<file path="config.mk">
export PLATFORM = ihp-sg13g2
export DESIGN_NAME = vga_pixel_gen
export DESIGN_NICKNAME = d
export VERILOG_FILES = /design/src/rtl/vga_pixel_gen.sv
export SDC_FILE = /design/constraint.sdc
export NUM_CORES = 1
export LEC_CHECK = 0
export BUFFER_PORTS_ARGS = -buffer_cell sg13g2_buf_2
export CAP_MARGIN = 20
export CELL_PAD_IN_SITES_DETAIL_PLACEMENT = 1
export CELL_PAD_IN_SITES_GLOBAL_PLACEMENT = 1
export CORE_ASPECT_RATIO = 0.75
export CORE_MARGIN = 20
export CORE_UTILIZATION = 48
export DETAILED_ROUTE_END_ITERATION = 10
export PLACE_DENSITY_LB_ADDON = 0.15
export SETUP_SLACK_MARGIN = 0.4
export SLEW_MARGIN = 20
export SYNTH_ARGS = -nofsm -noshare
export SYNTH_HDL_FRONTEND = slang
export SYNTH_SLANG_ARGS = --single-unit
</file>
<file path="constraint.sdc">
create_clock -name vga_clk -period 2.2 [get_ports vga_clk]
set_input_delay 0.44 -clock vga_clk [delete_from_list [all_inputs] [get_ports vga_clk]]
set_output_delay 0.44 -clock vga_clk [all_outputs]
set_load 0.01 [all_outputs]
</file>
<file path="src/rtl/vga_pixel_gen.sv">
// vga_pixel_gen: pixel source for the VGA timing controller.
// Composes a 32x32 tile background read from an external synchronous ROM and
// overlays up to NUM_SPRITES solid square sprites. Sprite registers are
// written into a shadow bank that is copied to the active bank at the last
// visible pixel of each frame, so a frame never mixes two sprite states.
// Fixed two-cycle latency from row/col/rdn to pix_out.
//
// Ports:
//   vga_clk, clr        pixel clock, synchronous active-high reset
//   row_addr, col_addr  visible pixel address from the timing controller
//   rdn                 active-low pixel-read strobe
//   tile_addr           combinational tile-ROM address (0 while rdn=1)
//   tile_data           tile-ROM colour, valid one cycle after tile_addr
//   spr_we..spr_color   shadow sprite-register write port
//   pix_out             registered 12-bit pixel (rrrr_gggg_bbbb)
//   frame_commit        one-cycle pulse when the active bank loads

module vga_pixel_gen #(
    parameter int unsigned NUM_SPRITES = 4,
    parameter int unsigned SPR_SIZE    = 16,
    parameter logic [11:0] BG_COLOR    = 12'h000
) (
    input  logic        vga_clk,
    input  logic        clr,
    input  logic [9:0]  row_addr,
    input  logic [9:0]  col_addr,
    input  logic        rdn,
    output logic [8:0]  tile_addr,
    input  logic [11:0] tile_data,
    input  logic        spr_we,
    input  logic [2:0]  spr_idx,
    input  logic        spr_en,
    input  logic [9:0]  spr_x,
    input  logic [9:0]  spr_y,
    input  logic [11:0] spr_color,
    output logic [11:0] pix_out,
    output logic        frame_commit
);

    localparam int unsigned COORD_W   = 10;
    localparam int unsigned CMP_W     = COORD_W + 1;
    localparam int unsigned COLOR_W   = 12;
    localparam int unsigned TILE_AW   = 9;
    localparam int unsigned TILES_ROW = 20;
    localparam int unsigned LAST_ROW  = 479;
    localparam int unsigned LAST_COL  = 639;

    typedef struct packed {
        logic               en;
        logic [COORD_W-1:0] x;
        logic [COORD_W-1:0] y;
        logic [COLOR_W-1:0] color;
    } spr_t;

    spr_t shadow_q [NUM_SPRITES];
    spr_t active_q [NUM_SPRITES];

    logic               rdn_d1_q;
    logic               spr_hit_d1_q;
    logic [COLOR_W-1:0] spr_col_d1_q;
    logic [COLOR_W-1:0] pix_q;
    logic [COLOR_W-1:0] pix_d;
    logic               frame_commit_q;

    logic [NUM_SPRITES-1:0] hit_c;
    logic                   any_hit_c;
    logic [COLOR_W-1:0]     hit_col_c;
    logic                   commit_c;
    logic [CMP_W-1:0]       row_w;
    logic [CMP_W-1:0]       col_w;

    // Tile index: 20 tiles per row, each tile 32x32 pixels.
    always_comb begin
        tile_addr = '0;
        if (!rdn) begin
            tile_addr = TILE_AW'(row_addr[8:5]) * TILE_AW'(TILES_ROW)
                      + TILE_AW'(col_addr[9:5]);
        end
    end

    // Per-slot hit test in 11 bits so x+SPR_SIZE cannot wrap back to 0.
    always_comb begin
        hit_c = '0;
        row_w = {1'b0, row_addr};
        col_w = {1'b0, col_addr};
        for (int i = 0; i < int'(NUM_SPRITES); i++) begin
            hit_c[i] = active_q[i].en && !rdn
                    && (col_w >= {1'b0, active_q[i].x})
                    && (col_w <  {1'b0, active_q[i].x} + CMP_W'(SPR_SIZE))
                    && (row_w >= {1'b0, active_q[i].y})
                    && (row_w <  {1'b0, active_q[i].y} + CMP_W'(SPR_SIZE));
        end
    end

    // Priority encode: scanning downward lets the lowest slot win.
    always_comb begin
        any_hit_c = 1'b0;
        hit_col_c = '0;
        for (int i = int'(NUM_SPRITES) - 1; i >= 0; i--) begin
            if (hit_c[i]) begin
                any_hit_c = 1'b1;
                hit_col_c = active_q[i].color;
            end
        end
    end

    // Last visible pixel of the frame triggers the bank swap.
    assign commit_c = !rdn
                   && (row_addr == COORD_W'(LAST_ROW))
                   && (col_addr == COORD_W'(LAST_COL));

    // Stage 2 colour select; tile_data lines up with the stage-1 registers.
    always_comb begin
        pix_d = '0;
        if (!rdn_d1_q) begin
            if (spr_hit_d1_q) begin
                pix_d = spr_col_d1_q;
            end else if (tile_data == '0) begin
                pix_d = BG_COLOR;
            end else begin
                pix_d = tile_data;
            end
        end
    end

    // Pipeline, shadow bank and active bank.
    always_ff @(posedge vga_clk) begin
        if (clr) begin
            for (int i = 0; i < int'(NUM_SPRITES); i++) begin
                shadow_q[i] <= '0;
                active_q[i] <= '0;
            end
            rdn_d1_q       <= 1'b1;
            spr_hit_d1_q   <= 1'b0;
            spr_col_d1_q   <= '0;
            pix_q          <= '0;
            frame_commit_q <= 1'b0;
        end else begin
            rdn_d1_q       <= rdn;
            spr_hit_d1_q   <= any_hit_c;
            spr_col_d1_q   <= hit_col_c;
            pix_q          <= pix_d;
            frame_commit_q <= commit_c;
            // Active takes the pre-write shadow value when both happen at once.
            if (commit_c) begin
                for (int i = 0; i < int'(NUM_SPRITES); i++) begin
                    active_q[i] <= shadow_q[i];
                end
            end
            // Slots at or above NUM_SPRITES never match, so such writes drop.
            for (int i = 0; i < int'(NUM_SPRITES); i++) begin
                if (spr_we && (spr_idx == 3'(i))) begin
                    shadow_q[i] <= {spr_en, spr_x, spr_y, spr_color};
                end
            end
        end
    end

    assign pix_out      = pix_q;
    assign frame_commit = frame_commit_q;

endmodule

</file>
==> results.py, run 1 <==
metrics = {
    "outcome": {
        "outcome": "complete, no violations",
    },
    "run": {
        "cap_violations": 0,
    },
    "timing": {
        "fin_worst_skew_ns": 0.009933,
        "fin_tns_setup_ns": 0,
        "drv_fanout": 0,
        "setup_ws_ns": 0.09035,
        "max_freq_mhz": 474.0,
        "slew_headroom": 0.8745,
        "finalCritPeriodShare": 0.9589,
        "slew_violations": 0,
        "timing.final.hold_violations": 0,
        "hold_slack_ns": 0.2916,
        "setup_viol_count_final": 0,
        "worstMarginPinSlew_ns": 0.3147,
        "fin_crit_ns": 2.110,
        "rsz0062_at_grt": "yes",
    },
    "layout": {
        "final_nets": 2618,
        "drive_gt1_frac": 0.1060,
        "antenna_cells": 0,
        "fillerInstances": 4045,
        "fin_area_sq_mm": 0.03561,
        "area_growth_pct": 22.31,
        "layout.cells.non_filler": 2548,
        "utilization": 0.6028,
    },
    "floorplanning": {
        "start_util": 0.4928,
        "floorplan.die_area_sq_mm": 0.08216,
        "io-pin-count": 94,
        "die_h_um": 253.3,
        "rows": 55,
        "die_x_um": 324.4,
        "core_area_sq_mm": 0.05908,
        "n_tap_cell": 0,
    },
    "placement": {
        "gp_congestion": 0.5189,
        "dp_slack_ns": -0.09142,
        "dp_cells": 2465,
        "portBuffers": 93,
        "hpwl_mm": 56.32,
        "place_area_sq_mm": 0.03260,
    },
    "detailed_routing": {
        "detail-route-antenna-nets": 0,
        "drc": 0,
        "drt-vias-per-instance": 5.833,
        "drtIter0Drc": 737,
        "routed_wl_mm": 71.75,
        "wl_metal2_mm": 36.81,
        "metal3_length_mm": 33.31,
        "first_pass_iters": 5,
        "dr_wl_metal4_mm": 1.625,
        "wire_per_inst_um": 28.16,
        "via_count": 14863,
    },
    "clock_network": {
        "clk_pin_slew_ns": 0.03,
        "cts_hold_buf": 0,
        "htreeDepth": 3,
        "cts_buffer_depth": 3,
        "clk_latency_ns": 0.27,
        "cts_made_buffers": 46,
        "cts_tree": "built",
        "ctsRootBufferMaster": "buf_16",
        "cts_sinks": 291,
    },
    "worst_setup_path": {
        "worstPathMaxFanout": 3,
        "start_kind": "input pin",
        "arrival_ns": 1.67,
        "required_ns": 1.76,
        "crit_type": "in2out",
        "rrSetupSlack_ns": 0.22,
        "crit_path_end_kind": "output pin",
    },
    "logic_synthesis": {
        "yosysMostFrequentCell": "nand2_1",
        "seq_area_frac_synth": 0.4897,
        "syn_area_sq_mm": 0.02911,
        "ys_seq_elements": 291,
        "syn_avg_cell_area_sq_um": 14.60,
        "synth_top_area_share": 0.4897,
        "synth_cells": 1994,
        "yosys.area.top_type": "dfrbpq_1",
        "ys_top_cells_by_count": "nand2_1, dfrbpq_1, o21ai_1",
        "yosys_warnings": 1,
        "synth_ff_type": "dfrbpq_1",
        "synth_area_leaders": "dfrbpq_1, nand2_1, o21ai_1, a21oi_1, buf_1",
        "ys_types": 35,
    },
    "grt": {
        "grt_pass1_wl_mm": 110.1,
        "antenna_found_initial": 0,
        "grt_use_total": 0.1117,
        "grt_max_degree": 9,
        "overflow": 0,
        "grt_pass1_vias": 15758,
    },
    "power_and_ir_drop": {
        "p_leak_nw": 1386,
        "ir_drop_uv": 9411,
        "power_density_mw_per_mm2": 358.8,
        "p_total_mw": 12.78,
    },
    "worst_hold_path": {
        "hold_class": "reg2reg",
    },
}
[final cells by class]
class	count	area (sq um)	area share
Timing Repair Buffer	412	3825	0.1074
Sequential cell	291	14270	0.4007
Tie cell	291	2112	0.05931
Inverter	55	319.3	0.008968
Multi-Input combinational cell	1449	12820	0.3599
Clock buffer	50	2268	0.06369
[registers in the layout, indices dropped and copies added, names as in the netlist]
| signal | cells |
|---|---|
| active_q | 132 |
| frame_commit | 1 |
| pix_out | 12 |
| rdn_d1_q | 1 |
| shadow_q | 132 |
| spr_col_d1_q | 12 |
| spr_hit_d1_q | 1 |
[path summary, 6_finish.rpt]
check                   from              end  depth (start not counted)
max              row_addr[7]     tile_addr[7]                         13
min          active_q[1][32]  active_q[1][32]                          2
max reg2reg  active_q[2][28]  spr_col_d1_q[6]                         13
min reg2reg  active_q[1][32]  active_q[1][32]                          2
[cell families (layout without fill, tap and decap cells)]
group,Yosys count,after routing,share of synthesized area
simple gates,915,915,0.2548
compound gates,504,504,0.1672
flops,291,291,0.4897
buf+inv,253,517,0.07286
xor+xnor,28,28,0.01396
mux,2,2,0.001246
other cells,1,291,0.0002493
[critical path, stage by stage]
cell and delay [ns]:
buf_16 0.06, buf_16 0.07, mux2_1 0.13, nand3b_1 0.08, o21ai_1 0.08, inv_1 0.08
o21ai_1 0.07, buf_4 0.14, a21oi_2 0.06, nor2_2 0.07, nand2_1 0.06, a221oi_1 0.19
buf_2 0.14
[cells in the final DEF (no fill, tap or decap), types with 3 or more instances in the layout]
cell type and count:
dfrbpq_2 8, buf_16 52, a21o_1 10, nor4_1 13, nor3_2 3, nand2b_1 60
nor2_2 7, or3_1 6, nor3_1 22, nand2_1 586, buf_8 24, nor2_1 57
buf_4 16, a221oi_1 35, and2_1 20, nor2b_2 4, nand4_1 21, or2_1 11
and3_1 6, and4_1 15, nand3_1 29, xor2_1 9, a21oi_1 201, dfrbpq_1 283
a21oi_2 3, buf_1 232, nand3b_1 11, xnor2_1 19, tiehi 291, o21ai_1 216
nor4_2 4, nor2b_1 34, or4_1 4, inv_2 8, buf_2 138, a22oi_1 39
inv_1 46
[where the power goes]
part / switching (mW) / internal, mW
Clock: 1.65 / 3.30
Combinational: 0.360 / 0.200
Sequential: 0.0204 / 7.24
Total: 2.03 / 10.7
[metal layers]
metal / part of all wire / track usage / vias up
Metal1: - / - / 7715
Metal4: 0.023 / 0.003317 / 0
Metal2: 0.51 / 0.2636 / 6908
Metal5: 0 / 0 / -
Metal3: 0.46 / 0.1876 / 240
[timing repair]
| item | 4_1_cts | 5_1_grt |
|---|---|---|
| pin swaps | 20 | 29 |
| setup buffers | 23 | 10 |
| hold endpoints to repair | 0 | 0 |
| gates resized for setup | 52 | 37 |
| endpoints found under the setup margin | 83 | 91 |
(Power assumes the default switching activity.)
==> inputs of run 2 (changes only) <==
- ABC_AREA: unset -> 1
- PLACE_DENSITY: unset -> 0.8
- PLACE_DENSITY_LB_ADDON: 0.15 -> unset
==> results.py, run 2 <==
metrics = {
    "outcome": {
        "outcome": "complete, no violations",
    },
    "detailed_routing": {
        "drt-vias-per-instance": 5.588,
        "detail-route-antenna-nets": 0,
        "first_pass_iters": 5,
        "routed_wl_mm": 64.25,
        "drc": 0,
        "via_count": 12600,
        "drtIter0Drc": 721,
        "wire_per_inst_um": 28.49,
    },
    "logic_synthesis": {
        "ys_types": 32,
        "ys_top_cells_by_count": "nand2_1, o21ai_1, dfrbpq_1",
        "synth_area_leaders": "dfrbpq_1, nand2_1, o21ai_1, inv_1, a22oi_1",
        "synth_top_area_share": 0.5404,
        "yosys.area.top_type": "dfrbpq_1",
        "syn_area_sq_mm": 0.02638,
        "yosysMostFrequentCell": "nand2_1",
        "ys_seq_elements": 291,
        "syn_avg_cell_area_sq_um": 15.17,
        "yosys_warnings": 1,
        "synth_cells": 1739,
        "synth_ff_type": "dfrbpq_1",
        "seq_area_frac_synth": 0.5404,
    },
    "clock_network": {
        "ctsRootBufferMaster": "buf_8",
        "htreeDepth": 3,
        "cts_made_buffers": 46,
        "clk_pin_slew_ns": 0.03,
        "cts_buffer_depth": 3,
        "cts_tree": "built",
        "cts_sinks": 291,
        "clk_latency_ns": 0.32,
        "cts_hold_buf": 0,
    },
    "power_and_ir_drop": {
        "ir_drop_uv": 13040,
        "p_leak_nw": 1300,
        "power_density_mw_per_mm2": 383.8,
    },
    "floorplanning": {
        "floorplan.die_area_sq_mm": 0.07551,
        "core_area_sq_mm": 0.05414,
        "die_h_um": 243.0,
        "start_util": 0.4873,
        "rows": 53,
        "io-pin-count": 94,
        "n_tap_cell": 0,
        "die_x_um": 310.7,
    },
    "timing": {
        "slew_headroom": 0.7431,
        "fin_crit_ns": 1.859,
        "slew_violations": 0,
        "finalCritPeriodShare": 0.8451,
        "setup_viol_count_final": 0,
        "fin_worst_skew_ns": 0.01204,
        "hold_slack_ns": 0.2838,
        "max_freq_mhz": 537.9,
        "drv_fanout": 0,
        "fin_tns_setup_ns": 0,
        "timing.final.hold_violations": 0,
        "rsz0062_at_grt": "yes",
        "worstMarginPinSlew_ns": 0.6440,
    },
    "layout": {
        "final_nets": 2325,
        "drive_gt1_frac": 0.1424,
        "largest_registers": "active_q: 132 flops, shadow_q: 132 flops",
        "area_growth_pct": 22.28,
        "antenna_cells": 0,
        "utilization": 0.5959,
        "final_cell_mix": "nand2_1, o21ai_1, tiehi",
        "layout_commonest_cell": "nand2_1",
    },
    "grt": {
        "grt_pass1_wl_mm": 97.25,
        "grt_use_total": 0.1106,
        "grt_pass1_vias": 13502,
        "antenna_found_initial": 0,
        "grt_max_degree": 9,
        "overflow": 0,
    },
    "worst_setup_path": {
        "worst-r2r-cell-count": 16,
        "worstPathMaxFanout": 3,
        "crit_type": "in2out",
        "crit_path_end_kind": "output pin",
        "start_kind": "input pin",
        "arrival_ns": 1.42,
        "required_ns": 1.76,
    },
    "run": {
        "cap_violations": 0,
    },
    "placement": {
        "hpwl_mm": 50.62,
        "gp_congestion": 0.5322,
        "portBuffers": 93,
    },
    "worst_hold_path": {
        "whs_path_depth": 2,
        "hold_class": "reg2reg",
    },
}
run 2: changes by cell type after synthesis, sizes merged, moves of 26 or more:
cell,change
o21ai,+85
a221oi,-32
nand2,-108
buf,-106
inv,+189
a21oi,-136
nand2b,-43
a22oi,+26
nor2b,-28
run 2: where the power goes:
group	internal, mW	total (mW)	switching [mW]
registers	7.24	7.26	0.0216
logic	0.163	0.515	0.352
clock network	3.00	4.61	1.61
total	10.4	12.4	1.98
run 2: cell families (layout without fill, tap and decap cells):
kind of cell    count (synthesis)  count (layout)  synth area share
buf+inv                       336             562           0.09161
compound gates                441             441            0.1595
flops                         291             291            0.5404
simple gates                  636             636            0.1896
xor+xnor                       34              34           0.01871
other cells                     1             291         0.0002751
run 2: path summary, 6_finish.rpt:
kind	slack (ns)	endpoint	startpoint
hold / removal	0.28	active_q[3][16]	shadow_q[3][16]
hold reg to reg	0.28	active_q[3][16]	shadow_q[3][16]
setup reg to reg	0.46	spr_col_d1_q[11]	active_q[1][27]
setup / recovery	0.34	tile_addr[7]	row_addr[7]
run 2: through the flow:
stage,power (mW),std cells,instance area (sq um),worst slack [ns]
after floorplan,7.586,2029,28490,0.4062
after CTS,12.38,2242,32070,0.3595
after global routing,12.65,2255,32260,0.2711
after global placement,7.764,2170,29640,-0.04144
after detailed placement,7.780,2170,29640,-0.09907
final,12.38,2255,32260,0.3409
run 2: area by class of cell:
type	instances	area [sq um]
flip-flops and latches	291	14260
clock buffers	50	2072
tie cells	291	2112
fillers	3717	21880
inverters	244	1395
repair buffers	268	2629
multi-input cells	1111	9789
run 2: metal layers:
metal | routed length [um] | global-route usage | vias to the layer above
Metal5 | 13 | 0 | -
Metal1 | - | - | 6547
Metal4 | 1256 | 0.001323 | 4
Metal3 | 31010 | 0.1915 | 212
Metal2 | 31970 | 0.2562 | 5837
run 2: what timing repair did:
action,in CTS,in global routing
pin swaps,8,15
resized for setup,27,29
setup endpoints to repair,15,25
setup buffers,22,13
run 2: worst max-delay path: stages:
cell and delay (ns):
buf_2 0.07, xnor2_1 0.11, xnor2_1 0.15, nor2b_2 0.16, a21oi_2 0.05, nor2_2 0.09, nand2_2 0.06, inv_2 0.04
nand2_2 0.06, nand2_2 0.05, nor2_2 0.04, buf_2 0.09
==> inputs of run 3 (changes only) <==
- ABC_AREA: 1 -> 0
- clock period: 2.2 -> 1.8 ns (I/O delays scaled with it)
==> results.py, run 3 (synthesis results as in run 1) <==
metrics = {
    "timing": {
        "hold_slack_ns": 0.2782,
        "timing.final.hold_violations": 0,
        "worstMarginPinSlew_ns": 0.3805,
        "max_freq_mhz": 456.1,
        "setup_viol_count_final": 16,
        "fin_crit_ns": 2.193,
        "fin_tns_setup_ns": -3.381,
        "finalCritPeriodShare": 1.218,
        "rsz0062_at_grt": "yes",
        "slew_violations": 0,
        "fin_worst_skew_ns": 0.007984,
        "setup_ws_ns": -0.3925,
        "drv_fanout": 0,
        "slew_headroom": 0.8482,
    },
    "placement": {
        "dp_cells": 2584,
        "portBuffers": 93,
        "hpwl_mm": 58.44,
        "gp_congestion": 0.5141,
        "place_area_sq_mm": 0.03426,
    },
    "power_and_ir_drop": {
        "power_density_mw_per_mm2": 390.7,
        "ir_drop_uv": 47740,
        "p_total_mw": 15.88,
        "p_leak_nw": 1146,
    },
    "floorplanning": {
        "floorplan.die_area_sq_mm": 0.08216,
        "n_tap_cell": 0,
        "die_x_um": 324.4,
        "core_area_sq_mm": 0.05908,
        "die_h_um": 253.3,
        "rows": 55,
        "start_util": 0.4928,
        "io-pin-count": 94,
    },
    "layout": {
        "drive_gt1_frac": 0.2686,
        "final_cell_mix": "nand2_1, tiehi, dfrbpq_1",
        "layout_commonest_cell": "nand2_1",
        "antenna_cells": 0,
        "layout.cells.non_filler": 2677,
        "area_growth_pct": 39.58,
        "largest_registers": "active_q: 132 flops, shadow_q: 132 flops",
        "final_nets": 2747,
        "fin_area_sq_mm": 0.04064,
    },
    "detailed_routing": {
        "detail-route-antenna-nets": 0,
        "drtIter0Drc": 1199,
        "via_count": 17226,
        "wire_per_inst_um": 34.68,
        "drt-vias-per-instance": 6.435,
        "drc": 0,
        "first_pass_iters": 5,
        "routed_wl_mm": 92.83,
    },
    "clock_network": {
        "htreeDepth": 3,
        "cts_hold_buf": 0,
        "cts_made_buffers": 46,
        "clk_latency_ns": 0.27,
        "clk_pin_slew_ns": 0.03,
        "cts_sinks": 291,
        "cts_buffer_depth": 3,
        "cts_tree": "built",
        "ctsRootBufferMaster": "buf_16",
    },
    "worst_setup_path": {
        "crit_type": "reg2reg",
        "crit_path_end_kind": "flip-flop",
        "rr_endpoint": "spr_col_d1_q[10]",
        "start_kind": "flip-flop",
        "rr_startpoint": "active_q[3][27]",
        "worstPathMaxFanout": 5,
        "arrival_ns": 2.30,
        "worst-r2r-cell-count": 12,
        "rrSetupSlack_ns": -0.39,
        "required_ns": 1.91,
    },
    "worst_hold_path": {
        "worstHoldStart": "tile_data[4]",
        "hold_path_end": "pix_out[4]",
        "hold_class": "in2reg",
        "whs_path_depth": 3,
    },
    "grt": {
        "grt_use_total": 0.1323,
        "antenna_found_initial": 0,
        "overflow": 0,
        "grt_pass1_vias": 17004,
        "grt_max_degree": 9,
        "grt_pass1_wl_mm": 128.0,
    },
    "run": {
        "cap_violations": 0,
    },
    "outcome": {
        "outcome": "finished with violations",
        "violations": "negative setup slack",
    },
}
==> run 3: cell count changes in the layout (fill, tap and decap cells not counted), moves of 16 or more <==
| cell | before | now |
|---|---|---|
| a21oi_2 | 14 | 135 |
| a22oi_1 | 65 | 39 |
| and2_1 | 3 | 20 |
| buf_1 | 102 | 281 |
| inv_1 | 225 | 44 |
| o21ai_1 | 301 | 216 |
| buf_8 | 28 | 44 |
| a221oi_1 | 3 | 35 |
| nand2b_1 | 13 | 60 |
| nand2_1 | 442 | 351 |
| nor2b_1 | 5 | 36 |
| nand2_2 | 38 | 237 |
| buf_16 | 42 | 109 |
==> run 3: metal layers <==
layer   vias to the layer above  global-route usage  routed length [um]
Metal3                      804              0.2008               37890
Metal1                     7975                   -                   -
Metal2                     8430              0.3354               48310
Metal4                       17            0.008242                6429
Metal5                        -                   0                 200
==> run 3: cell type report <==
| cell class | count | area (sq um) |
|---|---|---|
| tie | 291 | 2112 |
| sequential | 291 | 14270 |
| inverter | 55 | 337.5 |
| clock buffer | 50 | 2268 |
| multi-input combinational | 1449 | 14400 |
| timing repair buffer | 541 | 7254 |
| fill | 3766 | 18440 |
==> run 3: power breakdown <==
part / internal [mW] / total (mW) / switching [mW]
Sequential: 8.85 / 8.88 / 0.0334
Clock: 4.04 / 6.19 / 2.14
Combinational: 0.283 / 0.810 / 0.527
==> run 3: repair_timing <==
| action | 4_1_cts | 5_1_grt |
|---|---|---|
| gates resized for setup | 339 | 181 |
| setup buffers | 23 | 20 |
| pin swaps | 112 | 131 |
| endpoints found under the setup margin | 152 | 164 |
==> run 3: stage by stage <==
step | utilization | setup WS [ns]
global placement | 0.5799 | -0.3732
CTS | 0.6669 | -0.1354
floorplan | - | -0.04500
finish | 0.6879 | -0.3925
detailed placement | 0.5799 | -0.4213
global route | 0.6879 | -0.5114
==> run 3: worst max-delay path by stage <==
stage | start | endpoint | slack, ns
after floorplan | col_addr[7] | spr_col_d1_q[8] | -0.04
after global placement | row_addr[2] | spr_col_d1_q[10] | -0.37
after detailed placement | row_addr[2] | spr_col_d1_q[9] | -0.42
after CTS | active_q[2][26] | spr_col_d1_q[2] | -0.14
after global routing | active_q[3][27] | spr_col_d1_q[10] | -0.51
final | active_q[3][27] | spr_col_d1_q[10] | -0.39
==> run 3: critical path, stage by stage (launching register included) <==
cell and delay (ns):
dfrbpq_2 0.18, and2_1 0.10, nand3_1 0.15, o21ai_1 0.15, and4_1 0.24, nand4_1 0.16, nor2_1 0.15, nand4_1 0.13
buf_2 0.11, nor3_2 0.22, buf_2 0.16, nand2_2 0.07, a221oi_1 0.21
